**src/rtl/rx_pkg.sv**
```systemverilog
`default_nettype none
// ============================================================================
// rx_pkg : sample width, 4-ASK symbol codes and saturation helpers
// Rev 1.0 - initial release
// ============================================================================
package rx_pkg;

  localparam int WIDTH = 18;

  localparam logic [1:0] SYM_M3 = 2'b00;
  localparam logic [1:0] SYM_M1 = 2'b01;
  localparam logic [1:0] SYM_P1 = 2'b10;
  localparam logic [1:0] SYM_P3 = 2'b11;

  // |x|; the most negative code has no positive twin and maps to full scale
  function automatic logic [WIDTH-1:0] abs_sat(input logic signed [WIDTH-1:0] x);
    logic [WIDTH-1:0] r;
    if (!x[WIDTH-1]) begin
      r = x;
    end else if (x == {1'b1, {(WIDTH-1){1'b0}}}) begin
      r = {1'b0, {(WIDTH-1){1'b1}}};
    end else begin
      r = ~x + 1'b1;
    end
    return r;
  endfunction

  function automatic logic signed [WIDTH-1:0] sat(input logic signed [WIDTH+1:0] v);
    logic signed [WIDTH-1:0] r;
    if ((v[WIDTH+1:WIDTH-1] == 3'b000) || (v[WIDTH+1:WIDTH-1] == 3'b111)) begin
      r = v[WIDTH-1:0];
    end else if (v[WIDTH+1]) begin
      r = {1'b1, {(WIDTH-1){1'b0}}};
    end else begin
      r = {1'b0, {(WIDTH-1){1'b1}}};
    end
    return r;
  endfunction

endpackage
`default_nettype wire

```
**src/rtl/rx_ref_tracker.sv**
```systemverilog
`default_nettype none
// ============================================================================
// rx_ref_tracker : block-average of |x| over 2**AVG_LOG2 symbols -> ref_lvl
// Rev 1.0 - initial release
// ============================================================================
module rx_ref_tracker #(
  parameter int WIDTH    = rx_pkg::WIDTH,
  parameter int AVG_LOG2 = 10,
  parameter int INIT_REF = 65536
) (
  input  logic             clk,
  input  logic             rst,
  input  logic             upd,
  input  logic             hold,
  input  logic [WIDTH-1:0] a_in,
  output logic [WIDTH-1:0] ref_lvl
);

  localparam int ACC_W = WIDTH + AVG_LOG2;

  logic [ACC_W-1:0]    acc_q, acc_d, sum;
  logic [AVG_LOG2-1:0] scnt_q, scnt_d, frac_unused;
  logic [WIDTH-1:0]    ref_q, ref_d, avg;

  always_comb begin
    sum = acc_q + ACC_W'(a_in);
    {avg, frac_unused} = sum;
    acc_d  = acc_q;
    scnt_d = scnt_q;
    ref_d  = ref_q;
    if (upd && !hold) begin
      if (&scnt_q) begin
        acc_d  = '0;
        scnt_d = '0;
        // a zero threshold would collapse the slicer, so floor it at 1
        ref_d  = (avg == '0) ? WIDTH'(1) : avg;
      end else begin
        acc_d  = sum;
        scnt_d = scnt_q + 1'b1;
      end
    end
  end

  always_ff @(posedge clk or posedge rst) begin
    if (rst) begin
      acc_q  <= '0;
      scnt_q <= '0;
      ref_q  <= WIDTH'(INIT_REF);
    end else begin
      acc_q  <= acc_d;
      scnt_q <= scnt_d;
      ref_q  <= ref_d;
    end
  end

  assign ref_lvl = ref_q;

endmodule
`default_nettype wire

```
**src/rtl/rx_sym_slicer.sv**
```systemverilog
`default_nettype none
// ============================================================================
// rx_sym_slicer : decimate matched-filter output, slice to 4-ASK, report error
// Rev 1.0 - initial release
// ============================================================================
module rx_sym_slicer #(
  parameter int WIDTH    = rx_pkg::WIDTH,
  parameter int SPS      = 4,
  parameter int AVG_LOG2 = 10,
  parameter int INIT_REF = 65536,
  localparam int CNT_W   = (SPS > 1) ? $clog2(SPS) : 1
) (
  input  logic                    sys_clk,
  input  logic                    reset,
  input  logic                    sam_clk_en,
  input  logic signed [WIDTH-1:0] x_in,
  input  logic [CNT_W-1:0]        phase,
  input  logic                    hold_ref,
  output logic [1:0]              sym_out,
  output logic                    sym_valid,
  output logic signed [WIDTH-1:0] err,
  output logic [WIDTH-1:0]        ref_lvl
);

  import rx_pkg::*;

  logic [CNT_W-1:0]        cnt_q, cnt_d;
  logic signed [WIDTH-1:0] x_s_q, x_s_d;
  logic                    cap_v_q, cap_v_d;
  logic [1:0]              sym_q, sym_d;
  logic                    valid_q, valid_d;
  logic signed [WIDTH-1:0] err_q, err_d;

  logic signed [WIDTH+1:0] x_ext, ref_ext, half_ext, ideal, diff;
  logic [1:0]              slice_sym;

  // sample counter and decimating capture
  always_comb begin
    cnt_d   = cnt_q;
    x_s_d   = x_s_q;
    cap_v_d = 1'b0;
    if (sam_clk_en) begin
      cnt_d = (cnt_q == CNT_W'(SPS - 1)) ? '0 : cnt_q + 1'b1;
      if (cnt_q == phase) begin
        x_s_d   = x_in;
        cap_v_d = 1'b1;
      end
    end
  end

  // two guard bits: ideal levels reach 1.5 * full-scale ref
  always_comb begin
    x_ext    = {{2{x_s_q[WIDTH-1]}}, x_s_q};
    ref_ext  = {2'b00, ref_lvl};
    half_ext = {3'b000, ref_lvl[WIDTH-1:1]};
    if (x_ext >= ref_ext) begin
      slice_sym = SYM_P3;
      ideal     = ref_ext + half_ext;
    end else if (!x_ext[WIDTH+1]) begin
      slice_sym = SYM_P1;
      ideal     = half_ext;
    end else if (x_ext >= -ref_ext) begin
      slice_sym = SYM_M1;
      ideal     = -half_ext;
    end else begin
      slice_sym = SYM_M3;
      ideal     = -(ref_ext + half_ext);
    end
    diff = x_ext - ideal;
  end

  always_comb begin
    sym_d   = sym_q;
    err_d   = err_q;
    valid_d = cap_v_q;
    if (cap_v_q) begin
      sym_d = slice_sym;
      err_d = sat(diff);
    end
  end

  always_ff @(posedge sys_clk or posedge reset) begin
    if (reset) begin
      cnt_q   <= '0;
      x_s_q   <= '0;
      cap_v_q <= 1'b0;
      sym_q   <= '0;
      valid_q <= 1'b0;
      err_q   <= '0;
    end else begin
      cnt_q   <= cnt_d;
      x_s_q   <= x_s_d;
      cap_v_q <= cap_v_d;
      sym_q   <= sym_d;
      valid_q <= valid_d;
      err_q   <= err_d;
    end
  end

  rx_ref_tracker #(
    .WIDTH    (WIDTH),
    .AVG_LOG2 (AVG_LOG2),
    .INIT_REF (INIT_REF)
  ) u_ref_tracker (
    .clk     (sys_clk),
    .rst     (reset),
    .upd     (cap_v_q),
    .hold    (hold_ref),
    .a_in    (abs_sat(x_s_q)),
    .ref_lvl (ref_lvl)
  );

  assign sym_out   = sym_q;
  assign sym_valid = valid_q;
  assign err       = err_q;

endmodule
`default_nettype wire

```
**config.mk**
```make
export PLATFORM = asap7
export DESIGN_NAME = rx_sym_slicer
export DESIGN_NICKNAME = d
export VERILOG_FILES = /design/src/rtl/rx_pkg.sv /design/src/rtl/rx_ref_tracker.sv /design/src/rtl/rx_sym_slicer.sv
export SDC_FILE = /design/constraint.sdc
export NUM_CORES = 1
export LEC_CHECK = 0
export BUFFER_PORTS_ARGS = -buffer_cell BUFx2_ASAP7_75t_R
export CAP_MARGIN = 15
export CORE_AREA = 1.5 1.5 23.5 23.7
export CORNER = BC
export CTS_CLUSTER_SIZE = 20
export DETAILED_ROUTE_END_ITERATION = 16
export DIE_AREA = 0 0 25 25.2
export SETUP_SLACK_MARGIN = 10.0
export SYNTH_ARGS = -nofsm -noshare
export SYNTH_HDL_FRONTEND = slang
export SYNTH_HIERARCHICAL = 1
export SYNTH_MINIMUM_KEEP_SIZE = 0
export SYNTH_SLANG_ARGS = --single-unit
```
**constraint.sdc**
```tcl
# times in ps, capacitances in fF
create_clock -name sys_clk -period 1800 [get_ports sys_clk]
set_input_delay 180 -clock sys_clk [delete_from_list [all_inputs] [get_ports sys_clk]]
set_output_delay 180 -clock sys_clk [all_outputs]
set_load 5 [all_outputs]
```
Word-level counts from Yosys, hierarchy flattened:

Cells that the tools add are included.

* register bits after elaboration: 98
* bits of input ports: 24
* output and inout bits: 39
* logic and storage cells: 49

* add/subtract/negate cells: 9
* order comparisons: 2
* equality and inequality tests: 4
* mux-type cells: 16
* bitwise gates (word level): 1
* reductions and logical operators: 8

Operator list (number)
* $mux W18: 5
* $mux W20: 3
* $add A28 B18 Y28: 1
* $mux W28: 1
* $ge A18 B20 Y1: 1
* $neg A17 Y20: 1
* $neg A18 Y20: 1
* $neg A19 Y20: 1
* $sub A18 B20 Y20: 1
* $add A18 B17 Y19: 1
* $ge A18 B19 Y1: 1
* $add A18 B1 Y18 const B: 1
* $eq A18 B18 Y1 const B: 1
* $logic_not A18 Y1: 1
* $not A18 Y18: 1
* $reduce_and A11 Y1: 1
* $add A10 B1 Y10 const B: 1
* $mux W10: 1
* $reduce_and A10 Y1: 1
* $mux W2: 3
* $eq A3 B3 Y1 const B: 1
* $logic_not A3 Y1: 1
* $mux W1: 3
* $add A2 B1 Y2 const B: 1
* other kinds (6): 6

Longest topological paths before layout:

Gate-level depths: netlist (run 1).

* depth after elaboration: 9
* gate-level depth with buffers: 25
* depth with buffers taken out: 21

Modules after synthesis:

The synthesis (run 1) kept the hierarchy.

By module, submodules not included
* rx_sym_slicer: instances 1, cells an instance 903, area an instance 104.845 um^2, seq. area each 15.921 um^2
* rx_ref_tracker: instances 1, cells an instance 435, area an instance 61.732 um^2, seq. area each 21.228 um^2

Worst setup path before layout (run 1):

OpenSTA, ideal clock, no wires.

* path type: reg-to-reg
* start: reg x_s_q[2]
* end: reg u_ref_tracker.ref_q[0] (netlist: u_ref_tracker/ref_lvl[0])
* setup time: 14.7 ps
* arrival time: 576.7 ps
* data required time: 1785.3 ps
* path slack: 1208.6 ps
* stages on the path, launching flop included: 23
* path buffers: 2
* clock period less this slack: 591.4 ps
* cell sequence: DFFASRHQNx1 BUFx2 AND3x1 AND3x1 AND3x1 AND2x2 AND3x1 AND2x2 AND3x1 AND3x1 AND4x1 BUFx2 OR2x2 AND2x2 FAx1 OA211x2 OR4x1 AO21x1 OA221x2 XOR2x2 AND5x1 AND5x1 AO31x2

* longest elaborated chain between the ends: 7
* elaborated cells on any way between the ends: 8
* those cells by class: add/sub: 2; eq/ne: 1; mux: 3; bitwise: 1; reduce/logical: 1

Ends and longest elaborated chain
* start: declaration: line rx_sym_slicer.sv:28 `logic signed [WIDTH-1:0] x_s_q, x_s_d;`
* start signal: assignment: line rx_sym_slicer.sv:92 `x_s_q <= x_s_d;`
* $not A18 Y18: line rx_pkg.sv:23 `r = ~x + 1'b1;`
* $add A18 B1 Y18: line rx_pkg.sv:23
* $mux W18: line rx_pkg.sv:20 `end else if (x == {1'b1, {(WIDTH-1){1'b0}}}) begin`
* $mux W18 (*): line rx_pkg.sv:18 `if (!x[WIDTH-1]) begin`
* $add A28 B18 Y28 (*): line rx_ref_tracker.sv:26 `sum = acc_q + ACC_W'(a_in);`
* $logic_not A18 Y1: line rx_ref_tracker.sv:36 `ref_d = (avg == '0) ? WIDTH'(1) : avg;`
* $mux W18 (*): line rx_ref_tracker.sv:36
* end signal: assignment: line rx_ref_tracker.sv:48 `ref_q <= WIDTH'(INIT_REF);`
* end signal: assignment: line rx_ref_tracker.sv:52 `ref_q <= ref_d;`
* end: declaration: line rx_ref_tracker.sv:23 `logic [WIDTH-1:0] ref_q, ref_d, avg;`

Mark *: on every way between the ends. The rest lies on a longest branch, timed or not.
A chain may end at the register's enable or synchronous reset.

Worst setup path after layout (run 1):

* start: reg u_ref_tracker.ref_q[1] (netlist: u_ref_tracker/ref_lvl[1])
* end: reg err_q[14] (netlist: err[14])

* longest elaborated chain between the ends: 9
* elaborated cells on any way between the ends: 15
* those cells by class: add/sub: 5; order compare: 2; eq/ne: 1; mux: 5; reduce/logical: 2

Ends and longest elaborated chain
* $add A18 B17 Y19 / $neg A18 Y20 (equally long branches): line rx_sym_slicer.sv:58, rx_sym_slicer.sv:67, rx_sym_slicer.sv:62
* $neg A19 Y20 / $ge A18 B20 Y1 (equally long branches): line rx_sym_slicer.sv:67, rx_sym_slicer.sv:62
* $mux W20: line rx_sym_slicer.sv:62 `end else if (x_ext >= -ref_ext) begin`
* $mux W20: line rx_sym_slicer.sv:59 `end else if (!x_ext[WIDTH+1]) begin`
* $mux W20 (*): line rx_sym_slicer.sv:56 `if (x_ext >= ref_ext) begin`
* $sub A18 B20 Y20 (*): line rx_sym_slicer.sv:69 `diff = x_ext - ideal;`
* $eq A3 B3 Y1 / $logic_not A3 Y1 (equally long branches): line rx_pkg.sv:30 `if ((v[WIDTH+1:WIDTH-1] == 3'b000) || (v[WIDTH+1:WIDTH-1] == 3'b111)) begin`
* $logic_or A1 B1 Y1: line rx_pkg.sv:30
* $mux W18 (*): line rx_pkg.sv:30
* end signal: assignment: line rx_sym_slicer.sv:96 `err_q <= err_d;`
* end: declaration: line rx_sym_slicer.sv:32 `logic signed [WIDTH-1:0] err_q, err_d;`

Marked as above.

==> results of run 1 <==
-- cell usage after synthesis, types with 4 or more instances --
library cell,instances
OA22x2,11
DFFASRHQNx1,98
AO211x2,12
AND4x1,19
OA211x2,28
AOI22x1,8
BUFx3,10
AOI211x1,8
NOR3x1,9
OA31x2,11
AND2x2,80
AND3x1,58
INVx1,119
AO22x1,20
AO221x1,17
AO222x2,4
AOI21x1,17
OAI22x1,17
NOR2x1,34
OR2x2,68
MAJx2,15
NAND3x1,5
AND5x1,6
BUFx2,75
OR4x1,21
AO32x1,14
AO31x2,8
BUFx6f,6
AND2x4,4
AO21x1,120
XNOR2x2,94
AOI221x1,4
OAI21x1,46
OA21x2,73
NAND2x1,73
XOR2x2,26
OR3x1,69
OR5x1,6
-- cell families (layout without fill, tap and decap cells) --
family                     Yosys count  in the layout
AOI/OAI and AO/OA                  426            426
buffers and inverters              212            203
other                                3             99
adders and majority gates           18             18
and+or+nand+nor                    458            458
xor gates and xnor gates           123            123
DFF                                 98             98
-- metal layers --
metal | global-route usage [%] | wire length (microns) | up-vias
M1 | - | - | 4778
M2 | 18.47 | 1704 | 7243
M3 | 15.83 | 2046 | 645
M4 | 2.076 | 291 | 68
M5 | 1.185 | 74 | 0
M6 | 0 | 0 | 0
M7 | 0 | 0 | -
-- through the flow --
step	util (%)	instances	area, sq um
floorplan	-	1434	170.8
global placement	36.02	1571	173.2
detailed placement	36.02	1571	173.2
CTS	36.68	1587	176.3
global route	36.68	1587	176.3
finish	36.68	1587	176.3
-- flip-flops by register name (all words and copies together), names as in the netlist --
| register | cells |
|---|---|
| u_ref_tracker/acc_q | 28 |
| err | 18 |
| u_ref_tracker/ref_lvl | 18 |
| x_s_q | 18 |
| u_ref_tracker/scnt_q | 10 |
| cnt_q | 2 |
| sym_out | 2 |
| cap_v_q | 1 |
| sym_valid | 1 |
-- worst min-delay path by stage --
stage / from / to / slack (ps) / cells past startpoint
final: sym_out[0] / sym_out[0] / 39 / 1
after global routing: sym_out[0] / sym_out[0] / 40 / 1
after CTS: sym_out[0] / sym_out[0] / 39 / 1
after detailed placement: sym_out[0] / sym_out[0] / 39 / 1
after global placement: sym_out[0] / sym_out[0] / 39 / 1
after floorplan: sym_out[0] / sym_out[0] / 37 / 1
-- layout make-up --
cell class                      count  area (sq um)
Fill cell                        2367         304.3
Multi-Input combinational cell   1025         116.8
Sequential cell                    98         37.15
Inverter                          121         5.322
Timing Repair Buffer               66         4.870
Clock buffer                        9         1.575
Tap cell                          162         4.724
Clock inverter                      7         1.589
Tie cell                           99         4.330
-- worst max-delay path, stage by stage (launching register included) --
cell and delay (ps):
DFFASRHQNx1 41, INVx1 53, OR5x1 71, OR5x1 46, OR2x6 24, OR3x1 39
AND4x1 22, OAI21x1 19, NAND2x2 30, AND4x1 20, OR4x1 31, AND2x2 21
FAx1 28, INVx1 14, OR2x2 18, AND4x1 16, AO211x2 19, AO21x2 20
AOI22x1 19, AO21x1 21, AND3x1 20, AO211x2 18
==> results.sh, run 1 <==
export IMPL_core_region_area_sq_um=480.7
export IMPL_hp_class="reg -> reg"
export IMPL_ys_warn_count=33
export IMPL_fin_crit_sh_pct=35.04
export IMPL_vias_per_cell=8.024
export IMPL_synthCells=1338
export IMPL_critPathCapture="err[14]"
export IMPL_r2r_slack_ps=1169
export IMPL_max_freq_ghz=1.585
export IMPL_drt_iter0_drc=378
export IMPL_crit_path_end_kind="flop"
export IMPL_synth_comb_area_leader="compound AO/OA/AOI/OAI gates"
export IMPL_cts_root_buf="BUFx8"
export IMPL_synth_top_area_share_pct=22.30
export IMPL_ff2ff_path_depth=21
export IMPL_grt_pass1_vias=11140
export IMPL_drc=0
export IMPL_fin_skew_ps=4.096
export IMPL_setup_viol=0
export IMPL_synthTopCellsByArea="DFFASRHQNx1 (22%), XNOR2x2 (9.1%), AO21x1 (6.3%)"
export IMPL_clock_path_buffers=2
export IMPL_synthAdderAreaFrac_pct=1.549
export IMPL_synth_compound_area_share_pct=31.05
export IMPL_grt_max_degree=57
export IMPL_start_util_pct=34.66
export IMPL_synth_main_ff_cell="DFFASRHQNx1"
export IMPL_cts_setup_buffers=0
export IMPL_numCtsBuffers=9
export IMPL_synth_seq_cells=98
export IMPL_hold_slack_ps=39.08
export IMPL_io_pins=63
export IMPL_drt_wl_total_microns=4116
export IMPL_fin_setup_tns_ps=0
export IMPL_hold_viol=0
export IMPL_grt_pass1_wl_microns=6176
export IMPL_reg2reg_from="u_ref_tracker/ref_lvl[1]"
export IMPL_cts_tree="done"
export IMPL_pre_cts_slack_ps=1175
export IMPL_die_width_microns=25
export IMPL_nets=1447
export IMPL_maxCapViolCount=0
export IMPL_synthSimpleGateAreaFrac_pct=25.63
export IMPL_synthDistinctLibCells=53
export IMPL_n_antenna_cell=0
export IMPL_worstSkewPairLatency_ps=47
export IMPL_syn_area_sq_um=166.6
export IMPL_synth_top_area_cell="DFFASRHQNx1"
export IMPL_report_final_slew_viol_count=0
export IMPL_ys_async_sr_fraction_pct=100.0
export IMPL_hpwl_microns=3077
export IMPL_wl_per_cell_microns=2.594
export IMPL_hold_buffers=0
export IMPL_cts_htree_levels=3
export IMPL_dieArea_sq_um=630.0
export IMPL_worstPathRequired_ps=1834
export IMPL_tightest_slew_ps=188.8
export IMPL_clk_pin_slew_worst_paths_ps=16
export IMPL_status="completed"
export IMPL_ctsResizeCount=0
export IMPL_ys_seq_area_share_pct=22.30
export IMPL_setup_ws_ps=1169
export IMPL_startpoint="u_ref_tracker/ref_lvl[1]"
export IMPL_syn_to_final_growth_pct=5.847
export IMPL_relSlewSlack_pct=41.00
export IMPL_path_max_fanout=26
export IMPL_dr_pass1_iters=4
export IMPL_synth_avg_cell_area_sq_um=0.1245
export IMPL_dieHeight_microns=25.20
export IMPL_drive_gt1_share_pct=37.33
export IMPL_place_congestion=0.5723
export IMPL_final_antenna_net_count=0
export IMPL_vias=12730
export IMPL_portBuffers=62
export IMPL_final_common_cell="AO21x1"
export IMPL_grt_use_total_pct=7.731
export IMPL_crit_type="reg -> reg"
export IMPL_final_cell_mix="AO21x1 (120), INVx1 (119), DFFASRHQNx1 (98), TIEHIx1 (98), XNOR2x2 (94)"
export IMPL_gr_total_overflow=0
export IMPL_worstSetupStartpointType="flop"
export IMPL_cp_data_arrival_time_ps=664
export IMPL_rsz0062_at_grt="no"
export IMPL_synth_xor_area_share_pct=11.87
export IMPL_layout_min_cycle_time_ps=630.7
export IMPL_worstReg2RegEnd="err[14]"
export IMPL_num_rows=81
export IMPL_cts_sinks=98
Power of run 1 is not shown: default switching activity piles up to over one toggle a cycle in this logic, so the estimate is an artifact.
==> inputs of run 2 (changes only) <==
- ABC_AREA: not set -> 1
- CORE_AREA: 1.5 1.5 23.5 23.7 -> 1.5 1.5 24.4 24.6
- DIE_AREA: 0 0 25 25.2 -> 0 0 25.9 26.1
- clock period: 1800 -> 600 ps (I/O delays scaled with it)
==> results.sh, run 2 <==
export IMPL_drt_wl_total_microns=4009
export IMPL_reg2reg_from="u_ref_tracker/ref_lvl[3]"
export IMPL_synthTopCellsByArea="DFFASRHQNx1 (20%), NOR2x1 (11%), XOR2x2 (11%)"
export IMPL_holdPathStages=2
export IMPL_final_cell_mix="INVx1 (223), NOR2x1 (221), NAND2x1 (203)"
export IMPL_fin_crit_sh_pct=93.13
export IMPL_grt_use_total_pct=7.300
export IMPL_die_width_microns=25.90
export IMPL_dieArea_sq_um=676.0
export IMPL_grt_max_degree=43
export IMPL_multiInputGateArea_sq_um=128.5
export IMPL_wl_per_cell_microns=2.151
export IMPL_synth_most_common_cell="INVx1"
export IMPL_num_rows=85
export IMPL_r2r_slack_ps=41
export IMPL_synth_top_area_cell="DFFASRHQNx1"
export IMPL_start_util_pct=34.57
export IMPL_crit_type="reg -> reg"
export IMPL_hold_viol=0
export IMPL_hp_start="x_in[13]"
export IMPL_ys_warn_count=33
export IMPL_dieHeight_microns=26.10
export IMPL_clk_pin_slew_worst_paths_ps=18
export IMPL_drt_iter0_drc=230
export IMPL_maxCapViolCount=0
export IMPL_tightest_slew_ps=185.1
export IMPL_regArea_sq_um=37.15
export IMPL_rsz0062_at_grt="no"
export IMPL_layout_min_cycle_time_ps=558.8
export IMPL_dr_pass1_iters=4
export IMPL_hpwl_microns=3307
export IMPL_core_region_area_sq_um=524.2
export IMPL_fin_skew_ps=4.194
export IMPL_synth_seq_cells=98
export IMPL_hp_class="in -> reg"
export IMPL_synthTopCellsByCount="INVx1 (223), NOR2x1 (221), NAND2x1 (203)"
export IMPL_vias=12750
export IMPL_drc=0
export IMPL_numCtsBuffers=9
export IMPL_synth_top_area_share_pct=20.50
export IMPL_max_freq_ghz=1.790
export IMPL_drive_gt1_share_pct=23.79
export IMPL_nets=1716
export IMPL_cts_root_buf="BUFx8"
export IMPL_vias_per_cell=6.842
export IMPL_syn_to_final_growth_pct=7.940
export IMPL_syn_area_sq_um=181.2
export IMPL_ys_async_sr_fraction_pct=100.0
export IMPL_report_final_slew_viol_count=0
export IMPL_synth_main_ff_cell="DFFASRHQNx1"
export IMPL_hold_end="x_s_q[13]"
export IMPL_status="completed"
export IMPL_setup_viol=0
export IMPL_clock_path_buffers=2
export IMPL_fin_setup_tns_ps=0
export IMPL_synthCells=1553
export IMPL_grt_pass1_wl_microns=6248
export IMPL_hold_slack_ps=23.96
export IMPL_synthDistinctLibCells=43
export IMPL_io_pins=63
export IMPL_cp_data_arrival_time_ps=590
export IMPL_fillCellCount=2592
export IMPL_ir_worst_vdd_mv=4.639
export IMPL_largest_register_ffs=28
export IMPL_top_register="u_ref_tracker/acc_q"
export IMPL_worstPathRequired_ps=631
export IMPL_final_common_cell="INVx1"
export IMPL_grt_pass1_vias=11810
export IMPL_cts_htree_levels=3
export IMPL_worstReg2RegEnd="err[16]"
export IMPL_worstSkewPairLatency_ps=47
export IMPL_place_congestion=0.5603
export IMPL_n_antenna_cell=0
export IMPL_final_antenna_net_count=0
export IMPL_path_max_fanout=11
export IMPL_ys_seq_area_share_pct=20.50
export IMPL_worstSetupStartpointType="flop"
export IMPL_gr_total_overflow=0
export IMPL_hold_buffers=0
export IMPL_cts_tree="done"
export IMPL_crit_path_end_kind="flop"
export IMPL_cts_sinks=98
export IMPL_synth_avg_cell_area_sq_um=0.1167
export IMPL_portBuffers=62
export IMPL_ff2ff_path_depth=24
export IMPL_powerDensity_nw_per_um2=17400
export IMPL_relSlewSlack_pct=42.16
export IMPL_p_leak_nw=116.1
-- run 2: cell types whose count changed after synthesis, moves of 45 or more --
cell	delta
INVx1	+104
AOI21x1	+112
NOR2x1	+187
XNOR2x2	-68
OA21x2	-47
XOR2x2	+94
OR2x2	-61
OAI21x1	+45
OR3x1	-68
NAND2x1	+130
-- run 2: layer usage --
| metal | routed length (microns) | part of all wire [%] | up-vias | global-route usage [%] |
|---|---|---|---|---|
| M4 | 266 | 6.6 | 57 | 1.809 |
| M6 | 0 | 0 | 0 | 0 |
| M7 | 0 | 0 | - | 0 |
| M5 | 70 | 1.7 | 0 | 1.216 |
| M2 | 1647 | 41 | 7149 | 16.81 |
| M1 | - | - | 5040 | - |
| M3 | 2023 | 50 | 508 | 15.39 |
-- run 2: critical path, cell delays in order (launching register included) --
cell	delay, ps
DFFASRHQNx1	40
INVx1	39
XNOR2x2	35
NOR2x1	9
AOI21x1	16
FAx1	76
NOR3x1	34
NAND3x1	28
NOR2x1	21
NAND3x1	26
NOR2x1	20
NAND3x1	17
NOR2x1	18
NOR2x1	11
OAI21x1	8
NAND2x1	17
NAND2x1	11
NAND2x1	14
NAND2x1	22
NAND2x2	18
NOR3x1	14
NOR2x1	10
NAND2x1	9
XNOR2x1	16
OAI21x1	9
-- run 2: worst max path at each step --
stage / from / end / slack, ps / cells after the start
after floorplan: u_ref_tracker/ref_lvl[3] / err[16] / 65 / 24
after global placement: x_s_q[3] / u_ref_tracker/ref_lvl[0] / 37 / 22
after detailed placement: x_s_q[3] / u_ref_tracker/ref_lvl[0] / 34 / 22
after CTS: x_s_q[3] / u_ref_tracker/ref_lvl[0] / 31 / 22
after global routing: u_ref_tracker/ref_lvl[3] / err[16] / 14 / 24
final: u_ref_tracker/ref_lvl[3] / err[16] / 41 / 24
-- run 2: what timing repair did --
action,in CTS,in global routing
setup endpoints to repair,0,1
gates resized for setup,0,1
setup buffers,0,0
-- run 2: final cells by class --
cell class	instances	share of cell area, %
multi-input cells	1154	65.67
flip-flops and latches	98	18.99
inverters	235	5.351
repair buffers	90	3.592
well taps	170	2.534
tie cells	101	2.258
clock buffers	9	0.8049
clock inverters	7	0.8049
-- run 2: logic make-up after synthesis --
family	count (synthesis)	share of synthesized area (%)
XOR/XNOR	158	14.08
other	3	0.07240
AND/OR/NAND/NOR	613	33.10
buffers and inverters	298	8.559
flip-flops	98	20.50
AO/OA/AOI/OAI	378	23.21
adder cells (fa/ha/maj)	5	0.4827
-- run 2: stage by stage --
step / cell area [sq um] / total power, mW / utilization [%] / worst slack, ps / std cells
2_1_floorplan: 185.5 / 2.957 / - / 64.86 / 1651
3_3_place_gp: 192.5 / 3.207 / 36.72 / 37.04 / 1848
3_5_place_dp: 192.5 / 3.220 / 36.72 / 34.14 / 1848
4_1_cts: 195.6 / 3.417 / 37.32 / 30.81 / 1864
5_1_grt: 195.6 / 3.545 / 37.32 / 13.79 / 1864
6_report: 195.6 / 3.403 / 37.32 / 41.21 / 1864
-- run 2: report_power, final --
part | internal, mW | switching (mW) | total (mW)
clock | 0.0793 | 0.111 | 0.191
sequential | 0.342 | 0.115 | 0.456
combinational | 1.12 | 1.63 | 2.76
(Power assumes the default switching activity.)
